[src/rtl/rr_select_encoder.sv]
// rr_select_encoder: 4-channel round-robin arbiter emitting a binary select index with hold timeout and a dead gap between grants.
module rr_select_encoder #(
  parameter int CNT_W    = 4,
  parameter int HOLD_MAX = 12
) (
  input  logic       clk,
  input  logic       rst_n,
  input  logic [3:0] req,
  input  logic       done,
  output logic [1:0] sel_idx,
  output logic       sel_valid,
  output logic       hold_expired
);
  typedef enum logic [1:0] {IDLE, GRANT, GAP} state_t;
  localparam logic [CNT_W-1:0] LIM = CNT_W'(HOLD_MAX - 1);
  state_t state;
  logic [1:0] last_ptr, pick, c;
  logic [CNT_W-1:0] hold_cnt;
  logic timeout, rel;
  // Scan offsets from farthest to nearest so the channel right after last_ptr wins.
  always_comb begin
    pick = last_ptr;
    c = last_ptr;
    for (int i = 4; i >= 1; i--) begin
      c = last_ptr + 2'(i);
      pick = req[c] ? c : pick;
    end
  end
  assign timeout = (HOLD_MAX != 0) && (hold_cnt == LIM);
  assign rel = done || !req[sel_idx] || timeout;
  always_ff @(posedge clk or negedge rst_n) begin
    if (!rst_n) begin
      state <= IDLE;
      sel_idx <= 2'b00;
      sel_valid <= 1'b0;
      hold_expired <= 1'b0;
      last_ptr <= 2'b11;
      hold_cnt <= '0;
    end else begin
      hold_expired <= 1'b0;
      case (state)
        IDLE: if (|req) begin
          sel_idx <= pick;
          sel_valid <= 1'b1;
          hold_cnt <= '0;
          state <= GRANT;
        end
        GRANT: if (rel) begin
          sel_valid <= 1'b0;
          last_ptr <= sel_idx;
          hold_cnt <= '0;
          hold_expired <= !done && req[sel_idx];
          state <= GAP;
        end else hold_cnt <= &hold_cnt ? hold_cnt : hold_cnt + 1'b1;
        GAP: state <= IDLE;
        default: state <= IDLE;
      endcase
    end
  end
endmodule

[config.mk]
export PLATFORM = asap7
export DESIGN_NAME = rr_select_encoder
export DESIGN_NICKNAME = d
export VERILOG_FILES = /design/src/rtl/rr_select_encoder.sv
export SDC_FILE = /design/constraint.sdc
export NUM_CORES = 1
export LEC_CHECK = 0
export ABC_AREA = 1
export BUFFER_PORTS_ARGS = -buffer_cell BUFx4_ASAP7_75t_R
export CORE_ASPECT_RATIO = 1.25
export CORE_MARGIN = 0.5
export CORE_UTILIZATION = 59
export CORNER = BC
export CTS_BUF_LIST = BUFx8_ASAP7_75t_R
export CTS_CLUSTER_DIAMETER = 25
export CTS_CLUSTER_SIZE = 10
export DETAILED_ROUTE_END_ITERATION = 10
export GPL_TIMING_DRIVEN = 0
export PLACE_DENSITY = 0.87
export REMOVE_ABC_BUFFERS = 1
export SYNTH_ARGS = -nofsm -noshare
export SYNTH_HDL_FRONTEND = slang
export SYNTH_SLANG_ARGS = --single-unit
[constraint.sdc]
# times in ps, capacitances in fF
create_clock -name clk -period 190 [get_ports clk]
set_input_delay 38 -clock clk [delete_from_list [all_inputs] [get_ports clk]]
set_output_delay 38 -clock clk [all_outputs]
set_load 10 [all_outputs]
* After elaboration in Yosys (flattened, before gate mapping)
Cells that the tools add are included.
Storage, ports and cells: output and inout port bits 4, word-level logic and storage cells 56, bits in registers 12, input bits 7
Cells by class: reductions and logical operators 14, $add $sub $neg 4, eq/ne operators 5, $lt $le $gt $ge 4, muxes and demuxes 23
Operators with widths (number):
- less-than comparator 2 x 3 -> 1 bit, second input constant | 4
- 2-to-1 mux 4 bit | 3
- 2-to-1 mux 2 bit | 5
- binary-select mux 1 bit (select 2 bit) | 4
- 2-to-1 mux 1 bit | 8
- case mux 4 bit (2 select lines) | 1
- AND reduction 2 bit | 3
- AND reduction 3 bit | 2
- adder 2 bit, second input constant | 2
- adder 4 x 1 -> 4 bit, second input constant | 1
- == test 4 bit, second input constant | 1
- inequality test 2 bit, second input constant | 2
- case mux 2 bit (2 select lines) | 1
- AND reduction 4 bit | 1
- OR reduction 4 bit | 1
- inequality test 3 bit, second input constant | 1
- adder 2 x 1 -> 2 bit, second input constant | 1
- == test 2 x 1 -> 1 bit, second input constant | 1
- zero test 1 bit | 2
- zero test 2 bit | 1
- logical OR 1 bit | 2
- case mux 1 bit (2 select lines) | 1
- nonzero test 2 bit | 1
- logical AND 1 bit | 1

* Depth between registers and ports, before layout
Gate-level depths: netlist (run 1).
word-level depth 7, mapped depth 8, gate-level depth less buffers 7

* Worst setup path before layout (run 1)
No wires, ideal clock.
kind register to register, start point register sel_idx[1], end point register hold_cnt[1], period minus slack after synthesis 185.6 ps, library setup time 15.4 ps, slack 4.4 ps, required time 174.6 ps, stages on the path, launching flop included 8, path buffers 0, arrival 170.2 ps, cells stage by stage DFFASRHQNx1 INVx2 OAI21x1 NOR2x1 OAI21x1 OAI21x1 NAND3x1 OAI21x1
On the way: cells in the longest elaborated chain, start to end 7, elaborated cells between the ends (all ways) 9, classes of those cells eq/ne: 1; mux: 4; reduce/logical: 4
Ends and longest elaborated chain:
- start: declaration | RTL line 10 | output logic [1:0] sel_idx,
- start signal: assignment | RTL line 43 | sel_idx <= pick;
- binary-select mux 1 bit (select 2 bit) (*) | RTL line 30 | assign rel = done || !req[sel_idx] || timeout;
- 2-to-1 mux 1 bit (implied by the code) (*) | RTL line 30
- zero test 1 bit (*) | RTL line 30
- logical OR 1 bit (*) (2 in series) | RTL line 30
- inequality test 3 bit (no source line) or 2-to-1 mux 4 bit (tied branches)
- AND reduction 3 bit (no source line) or case mux 4 bit (2 select lines) (tied branches)
- end signal: assignment | RTL line 54 | end else hold_cnt <= &hold_cnt ? hold_cnt : hold_cnt + 1'b1;
- end: declaration | RTL line 18 | logic [CNT_W-1:0] hold_cnt;
Mark *: on every way between the ends. The rest lies on a longest branch, timed or not. The select of a mux whose other input is x is not followed. A chain may end at the register's enable or synchronous reset.

* Worst setup path in the final report (run 1)
start point register last_ptr[0], end point register sel_idx[0]
On the way: cells in the longest elaborated chain, start to end 6, elaborated cells between the ends (all ways) 12, classes of those cells add/sub: 3; mux: 9
Ends and longest elaborated chain:
- start: declaration | RTL line 17 | logic [1:0] last_ptr, pick, c;
- start signal: assignment | RTL line 50 | last_ptr <= sel_idx;
- adder 2 bit | RTL line 25 | c = last_ptr + 2'(i);
- binary-select mux 1 bit (select 2 bit) | RTL line 26 | pick = req[c] ? c : pick;
- 2-to-1 mux 1 bit (implied by the code) | RTL line 26
- 2-to-1 mux 2 bit (2 in series) | RTL line 26
- 2-to-1 mux 2 bit (*) | RTL line 26
Marks and branches as above.

==> results.txt, run 1 <==
The run finished with clean final reports. The arrival time at the worst endpoint is 199 ps. Area occupied by multi-input gates: 7.12 sq um. The tools report the number of antenna cells inserted as 0. The library cell used most frequently in the layout, excluding fill and tap cells, is NOR2x1_ASAP7_75t_R.

The worst-case IR drop observed on VDD is 16.9 mV. Setup repair after global routing left no endpoint under its margin. Between clock sinks in the finished design, the worst skew comes to 0.965 ps. The overall routing resource usage came out at 9.67%. Among cell families on the critical path, the largest total delay comes from flip-flops. At the end of the flow, the number of nets in the layout was 137. Cell repeated most along the worst path: OAI21x1_ASAP7_75t_R. The fraction of layout cells with a size suffix above 1 is 25.8%.

The M3 wire length is 120 microns, and the clock slew at the register clock pins of the worst setup and hold paths is 9 ps. Sum of M4 wire segment lengths after detailed routing: 10 microns. After synthesis, the netlist uses 18 different library cells.

The global-route track usage on M4 was 1.32%; the total of flip-flops plus latches after synthesis was 12. The run gives 60.8% as the effective utilization at floorplan. In the final routing, the length of wire on M2 measures 76 microns. The areal power density over the cells is 48,200 mW/mm^2, and the end-of-flow core utilization is 79.1%. The die is 5.14 microns wide.

After synthesis, the mean cell area works out to 0.130 sq um. In the global route stage, M3 resource usage came out at 22.3%. The via count was 891; the count of buffers from port buffering was 10. Row generation in the floorplan step produced 19 rows.

The tools report the maximum buffer depth of the clock tree as 2. The routed wirelength normalized by instance count is 1.28 microns. The tools report the kind of launch point of the worst setup path as a register. The tools report the number of pins with negative max-slew slack in the final report as 0.

TritonCTS built the clock tree. The first global-routing pass estimated 377 microns of wire. The clock drives 12 sinks. In the routed layout, each cell is associated on average with a via count of 5.37. The logs give 16.4 sq um for the final design instance area without fill and 31.7 sq um for the die area. After layout, the minimum clock period comes to 181 ps. The logs give 7.09 ps for the post-route worst hold slack and 20.8 sq um for the floorplan core area. The filler cell count is 102. For the later-pin clock latency in the skew report, the log shows 32 ps. At the end of routability-driven placement, the weighted congestion stood at 0.492. The tools report the reported leakage power as 8.29 nW. Global routing used 19.6% of the available M2 tracks. The count of nets left with antenna violations once routing finished came out at 0. Detailed placement ended at an HPWL of 160 microns. Registers take 4.55 sq um.

In this run the vertical extent of the chip is 6.17 microns. The critical path is of the register to register type. The data required time at the worst endpoint is 208 ps.

The total I/O pin count is 11. Global routing finished with a remaining overflow of 0. The worst hold path belongs to the class primary input to asynchronous set/reset pin. Entering global routing, the biggest net connects 13 pins. The number of buffers and inverters on the critical path works out to 1. The max capacitance violation total is 0, and the worst stage delay on the critical path is 53 ps.

The logs give 0 for the DRC violation count after routing and 20 for the first-iteration detailed-routing DRC count. The logs give 12.6 sq um for the cell area after synthesis and 212 microns for the post-detailed-routing wire length. The tools report the number of warning messages in the yosys log as 1. The setup-violating endpoint count in the final report was 0; the via count of the first global-routing pass was 896.

At the pin with the least slew margin, the transition time is 58.6 ps. The maximum fanout along the worst path works out to 5. The most congested layer reported by global routing was M3. Sequential-to-total area share from yosys stat: 36.0%. After detailed placement, the total cell area comes to 15.1 sq um. The number of detailed-route iterations in the first pass was 3. The tools report the type of destination of the critical path as a register. In the layout the commonest cells are NOR2x1_ASAP7_75t_R, INVx1_ASAP7_75t_R, OAI21x1_ASAP7_75t_R. Headroom to the max-slew limit came out at 81.7%.

Static timing analysis puts the maximum clock frequency at 5520 MHz. The total count of hold-check failures in the final report was 0. The root buffer cell chosen for the clock tree is BUFx8_ASAP7_75t_R. The worst-path cell with the longest stage delay is DFFASRHQNx1_ASAP7_75t_R.

Relative to the synthesized area, the layout overhead comes to 30.1%. The final period utilization came out at 95.3%. Traced cell by cell, the critical path runs through BUFx3, XOR2x2, OAI21x1, NAND2x1, OAI21x1, XOR2x2, OAI21x1. The maximum level of the CTS H-tree was 1; the number of buffers created by CTS was 3. After technology mapping, the gate count stands at 97.
-- state kept, by name, indices dropped and copies added, names as in the netlist --
| name | count |
|---|---|
| hold_cnt | 4 |
| state | 2 |
| sel_idx | 2 |
| hold_expired | 1 |
| sel_valid | 1 |
| last_ptr | 2 |
-- through the flow --
step	cells	total power [mW]	setup TNS (ps)	setup WS [ps]
floorplan	107	0.569	-0.470	-0.470
global placement	155	0.626	-11.9	-11.9
detailed placement	155	0.632	-11.7	-11.7
CTS	164	0.773	0	5.84
global route	166	0.818	0	4.10
finish	166	0.791	0	8.88
-- worst paths after layout --
kind | start | endpoint | slack, ps | cells past startpoint
worst max register to register | last_ptr[0] | sel_idx[0] | 9 | 7
worst min-delay path | rst_n | hold_cnt[3] | 7 | 1
max in group asynchronous | rst_n | last_ptr[0] | 162 | 1
min in group clk | done | hold_expired | 32 | 4
worst min register to register | hold_cnt[2] | hold_cnt[2] | 42 | 1
worst max-delay path | last_ptr[0] | sel_idx[0] | 9 | 7
-- layer usage --
metal | share of wire, % | vias to the layer above
M4 | 4.7 | 8
M7 | 0 | -
M3 | 57 | 41
M1 | - | 351
M5 | 2.8 | 0
M6 | 0 | 0
M2 | 36 | 491
-- Yosys cell counts --
| cell | count | share of area [%] |
|---|---|---|
| XNOR2x2_ASAP7_75t_R | 2 | 2.5 |
| NOR2x1_ASAP7_75t_R | 23 | 16 |
| NAND3x1_ASAP7_75t_R | 4 | 5.1 |
| OAI21x1_ASAP7_75t_R | 13 | 12 |
| INVx2_ASAP7_75t_R | 1 | 0.46 |
| OAI22x1_ASAP7_75t_R | 1 | 1.2 |
| AOI21x1_ASAP7_75t_R | 2 | 1.8 |
| NAND2x1_ASAP7_75t_R | 9 | 6.2 |
| INVx5_ASAP7_75t_R | 1 | 0.81 |
| AO21x1_ASAP7_75t_R | 4 | 2.8 |
| OA21x2_ASAP7_75t_R | 2 | 1.6 |
| INVx1_ASAP7_75t_R | 14 | 4.8 |
| XOR2x2_ASAP7_75t_R | 4 | 5.1 |
| TIEHIx1_ASAP7_75t_R | 1 | 0.35 |
| DFFASRHQNx1_ASAP7_75t_R | 12 | 36 |
| BUFx6f_ASAP7_75t_R | 1 | 1.2 |
| AND3x1_ASAP7_75t_R | 1 | 0.69 |
| AND2x2_ASAP7_75t_R | 2 | 1.4 |
-- where the power goes --
| part | switching (mW) | internal, mW | leakage (nW) | total [mW] |
|---|---|---|---|---|
| sequential | 0.0362 | 0.132 | 1.32 | 0.169 |
| clock | 0.0306 | 0.0713 | 0.457 | 0.102 |
| combinational | 0.299 | 0.222 | 6.51 | 0.521 |
-- what timing repair did --
| item | CTS | global route |
|---|---|---|
| endpoints found under the setup margin | 2 | 4 |
| gates resized for setup | 0 | 0 |
| hold buffers | 0 | 0 |
| endpoints found under the hold margin | 0 | 0 |
| setup buffers | 6 | 2 |
| pin swaps | 0 | 1 |
-- cell type report --
class | instances | area share [%]
Clock buffer | 3 | 3.19
Timing Repair Buffer | 18 | 11.2
Inverter | 16 | 4.70
Tap cell | 38 | 6.74
Multi-Input combinational cell | 67 | 43.3
Sequential cell | 12 | 27.7
Tie cell | 12 | 3.19
-- cells by family (layout without fill, tap and decap cells) --
logic type	after synthesis	after routing	synth area share (%)
and+or+nand+nor	39	39	29.3
buffers and inverters	17	37	7.27
DFF	12	12	36.0
xor gates and xnor gates	6	6	7.62
other	1	12	0.346
AOI/OAI and AO/OA	22	22	19.4
(Power assumes the default switching activity.)
==> run 2, diff against run 1 <==
ABC_AREA = 0   (was 1)
CORE_ASPECT_RATIO = not set   (was 1.25)
CORE_UTILIZATION = 58   (was 59)
PLACE_DENSITY = 0.86   (was 0.87)
==> run 2 against run 1 <==
Compared with the run above: synthesized cell count shrank 18%; maximum frequency decreased by 0.43%; non-clock buffer count fell by 6; core utilization increased by 1.4 points; total power shrank 20%; register-to-register slack about the same; worst hold slack better by 0.75 ps; design area down 15%; worst setup slack got worse by 0.78 ps; combinational power is 34% lower; wire length fell by 16%; die area shrank 11%; largest power group unchanged.
==> results.txt, run 2 <==
The commonest cells after synthesis are DFFASRHQNx1_ASAP7_75t_R, INVx1_ASAP7_75t_R, OR3x1_ASAP7_75t_R. The worst path in the final design needs a cycle of 182 ps, including I/O delays and setup. The tools report the number of antenna cells inserted as 0. Of the total synthesized cell area, the portion taken by AND, OR, NAND and NOR gates is 29.8%. The total count of hold-check failures in the final report is 0. In this run the worst hold path is classified as primary input to asynchronous set/reset pin. The logs give 80.5% for the end-of-flow core utilization and 11 for the total I/O pin count.

For the maximum buffer depth of the clock tree, the log shows 2. Across the VDD grid, the largest voltage drop is 12.6 mV. The analysis attributes to cell leakage a power of 6.96 nW. The number of pins with negative max-slew slack in the final report is 0, and the proportion of synthesized flip-flops having asynchronous set or reset is 100%.

During placement, the flow inserted port buffers numbering 10. The xor-xnor portion of the synthesized cell area works out to 0%. After synthesis, the largest area contributor takes up 41.9% of total cell area. In this run the core area contains 15 standard-cell rows. Among cell families on the critical path, the largest total delay comes from compound AO/OA/AOI/OAI gates.

Setup repair after global routing left no endpoint under its margin. Clock-pin slew was measured on the worst setup and hold paths at 8 ps. Ranked by total cell area, the synthesized netlist is headed by DFFASRHQNx1_ASAP7_75t_R, OR3x1_ASAP7_75t_R, NAND2x1_ASAP7_75t_R, INVx1_ASAP7_75t_R, AOI21x1_ASAP7_75t_R. Routability-driven placement finished with a final weighted congestion of 0.477.

STA puts the critical path data arrival time at 200 ps. After synthesis, the largest family of logic cells by area is simple AND/OR/NAND/NOR gates. After technology mapping, the gate count stands at 80.

The most frequently used flop master after synthesis was DFFASRHQNx1_ASAP7_75t_R. Data required time at the worst endpoint: 208 ps. The height of the die came out at 5.32 microns. The routed wirelength normalized by instance count was 1.33 microns; the TritonCTS sink count was 12. Maximum number of pins on one net before global-route repair: 13. The total of flip-flops plus latches after synthesis was 12; the floorplan die width was 5.32 microns. For this design, the CTS-stage hold fixing added 0 buffers. The post-detailed-routing wire length was 179 microns.

The worst setup path is launched from a register. Based on the critical path, the design can be clocked at up to 5500 MHz. In this run the remaining antenna-violating nets after routing total 0.

In this run, placement finished with an instance count of 130. Clock tree synthesis inserted a total of 3 buffers. The first detailed-routing pass ran for 2 iterations. For the floorplan core area, the log shows 17.3 sq um.

Worst-path cell with the longest stage delay: DFFASRHQNx1_ASAP7_75t_R. From synthesis to final layout, the design area changed by 28.2%. The filler cells instantiated in the layout total 87. In the routed layout, each cell is associated on average with a via count of 5.90.

Across all hold checks on the routed design, the worst slack comes to 7.84 ps. The average instance in the mapped netlist occupies 0.136 sq um. The number of warning messages in the yosys log is 1. The tool flagged a number of max-cap violations equal to 0. Clock tree synthesis selected as its root buffer the cell BUFx8_ASAP7_75t_R. The first global-routing pass estimated 300 microns of wire.

The path type of the worst setup path is register to register. By instance count, the leading cell after synthesis is DFFASRHQNx1_ASAP7_75t_R. The post-route netlist has 28.6% of its cells at a drive strength greater than 1. Synthesis instantiated 25 different standard cells from the library. The number of gates resized after CTS was 0. In the layout the commonest cells are DFFASRHQNx1_ASAP7_75t_R, TIEHIx1_ASAP7_75t_R, INVx1_ASAP7_75t_R. At the pin with the least slew margin, the transition time is 57.4 ps. The worst stage delay on the critical path was 53 ps; the effective utilization at floorplan was 62.8%.

The first-iteration detailed-routing DRC count was 1. TritonCTS built the clock tree. Clock skew on the completed layout was measured at 0.864 ps. The run gives 0 as the DRC violation count after routing. The type of destination of the critical path was a register.

Traced cell by cell, the critical path runs through AND2x2, AO21x1, AOI22x1, OAI21x1, BUFx6f, AOI21x1. The areal power density over the cells was 45,500 mW/mm^2; the count of nets after finishing was 114. The tools report the sum of net half-perimeters after detailed placement as 137 microns. DFFASRHQNx1_ASAP7_75t_R takes more of the synthesized area than any other cell. The final period utilization is 95.7%, and the via count is 796.

Summing the areas of all compound-gate instances in the mapped netlist gives 21.5% of the synthesized area. At the later pin of the worst-skew pair, clock insertion delay measures 32 ps. In the global route stage, overall resource usage came out at 8.83%. The logs give 1 for the maximum level of the CTS H-tree and 0 for the setup-violating endpoint count in the final report. Sequential-to-total area share from yosys stat: 41.9%. The number of setup buffers added after CTS is 0. The filler-free cell count of the finished design was 135. The worst-case headroom to the max-slew limit is 82.1%, and the die area is 28.3 sq um.

The flip-flop count of the largest register, all copies and words added came out at 4. More flip-flops sit in one register than any other, and that register is hold_cnt. The flow ran to the end, and the final reports show no timing, DRC or antenna violations. The tools report the via count of the first global-routing pass as 699. The final global-route overflow total is 0, and the cell area after synthesis is 10.8 sq um.

Of the total synthesized cell area, the portion taken by full adders, half adders and majority gates is 0%. For the post-layout total power, the log shows 0.633 mW. Along the worst path, the maximum fanout reaches 8. The number of buffers and inverters on the critical path works out to 1.
-- run 2: worst reg2reg max path, stage delays in order, from the launching register on --
cell	delay, ps
DFFASRHQNx1_ASAP7_75t_R	53
AND2x2_ASAP7_75t_R	24
AO21x1_ASAP7_75t_R	17
AOI22x1_ASAP7_75t_R	26
OAI21x1_ASAP7_75t_R	19
BUFx6f_ASAP7_75t_R	19
AOI21x1_ASAP7_75t_R	9
-- run 2: power by group --
part	leakage (nW)	internal (mW)	total, mW	switching [mW]
logic	5.16	0.152	0.342	0.190
registers	1.35	0.136	0.189	0.0534
clock network	0.457	0.0713	0.102	0.0309
total	6.96	0.359	0.633	0.274
-- run 2: per-layer routing --
layer / share of wire (%) / routed length, microns / track usage [%]
M5: 2.8 / 5 / 2.84
M6: 0 / 0 / 0
M2: 36 / 64 / 20.1
M7: 0 / 0 / 0
M3: 51 / 91 / 16.4
M4: 10 / 18 / 4.58
-- run 2: per-stage QoR --
stage	setup slack [ps]	TNS, ps	instance area (sq um)
floorplan	-6.44	-6.44	11.3
global placement	0.532	0	13.2
detailed placement	-0.202	-0.202	13.2
CTS	0.652	0	13.7
global route	3.69	0	13.9
finish	8.10	0	13.9
-- run 2: layout make-up --
cell class	instances	area, sq um	share of cell area (%)
multi-input cells	53	5.57	40.0
flip-flops and latches	12	4.55	32.7
repair buffers	12	1.25	9.01
well taps	30	0.875	6.29
inverters	13	0.612	4.40
clock buffers	3	0.525	3.77
tie cells	12	0.525	3.77
-- run 2: worst paths after layout --
check / to / slack, ps / cells after the start / from
max: last_ptr[1] / 8 / 6 / sel_idx[0]
min: sel_valid / 8 / 1 / rst_n
max reg2reg: last_ptr[1] / 8 / 6 / sel_idx[0]
min reg2reg: hold_cnt[1] / 47 / 1 / hold_cnt[1]
max in group asynchronous: last_ptr[0] / 163 / 1 / rst_n
min in group clk: sel_idx[1] / 45 / 4 / req[0]
-- run 2: cell families after synthesis --
logic type | after synthesis
and+or+nand+nor | 33
other | 1
buffers and inverters | 14
AOI/OAI and AO/OA | 20
DFF | 12
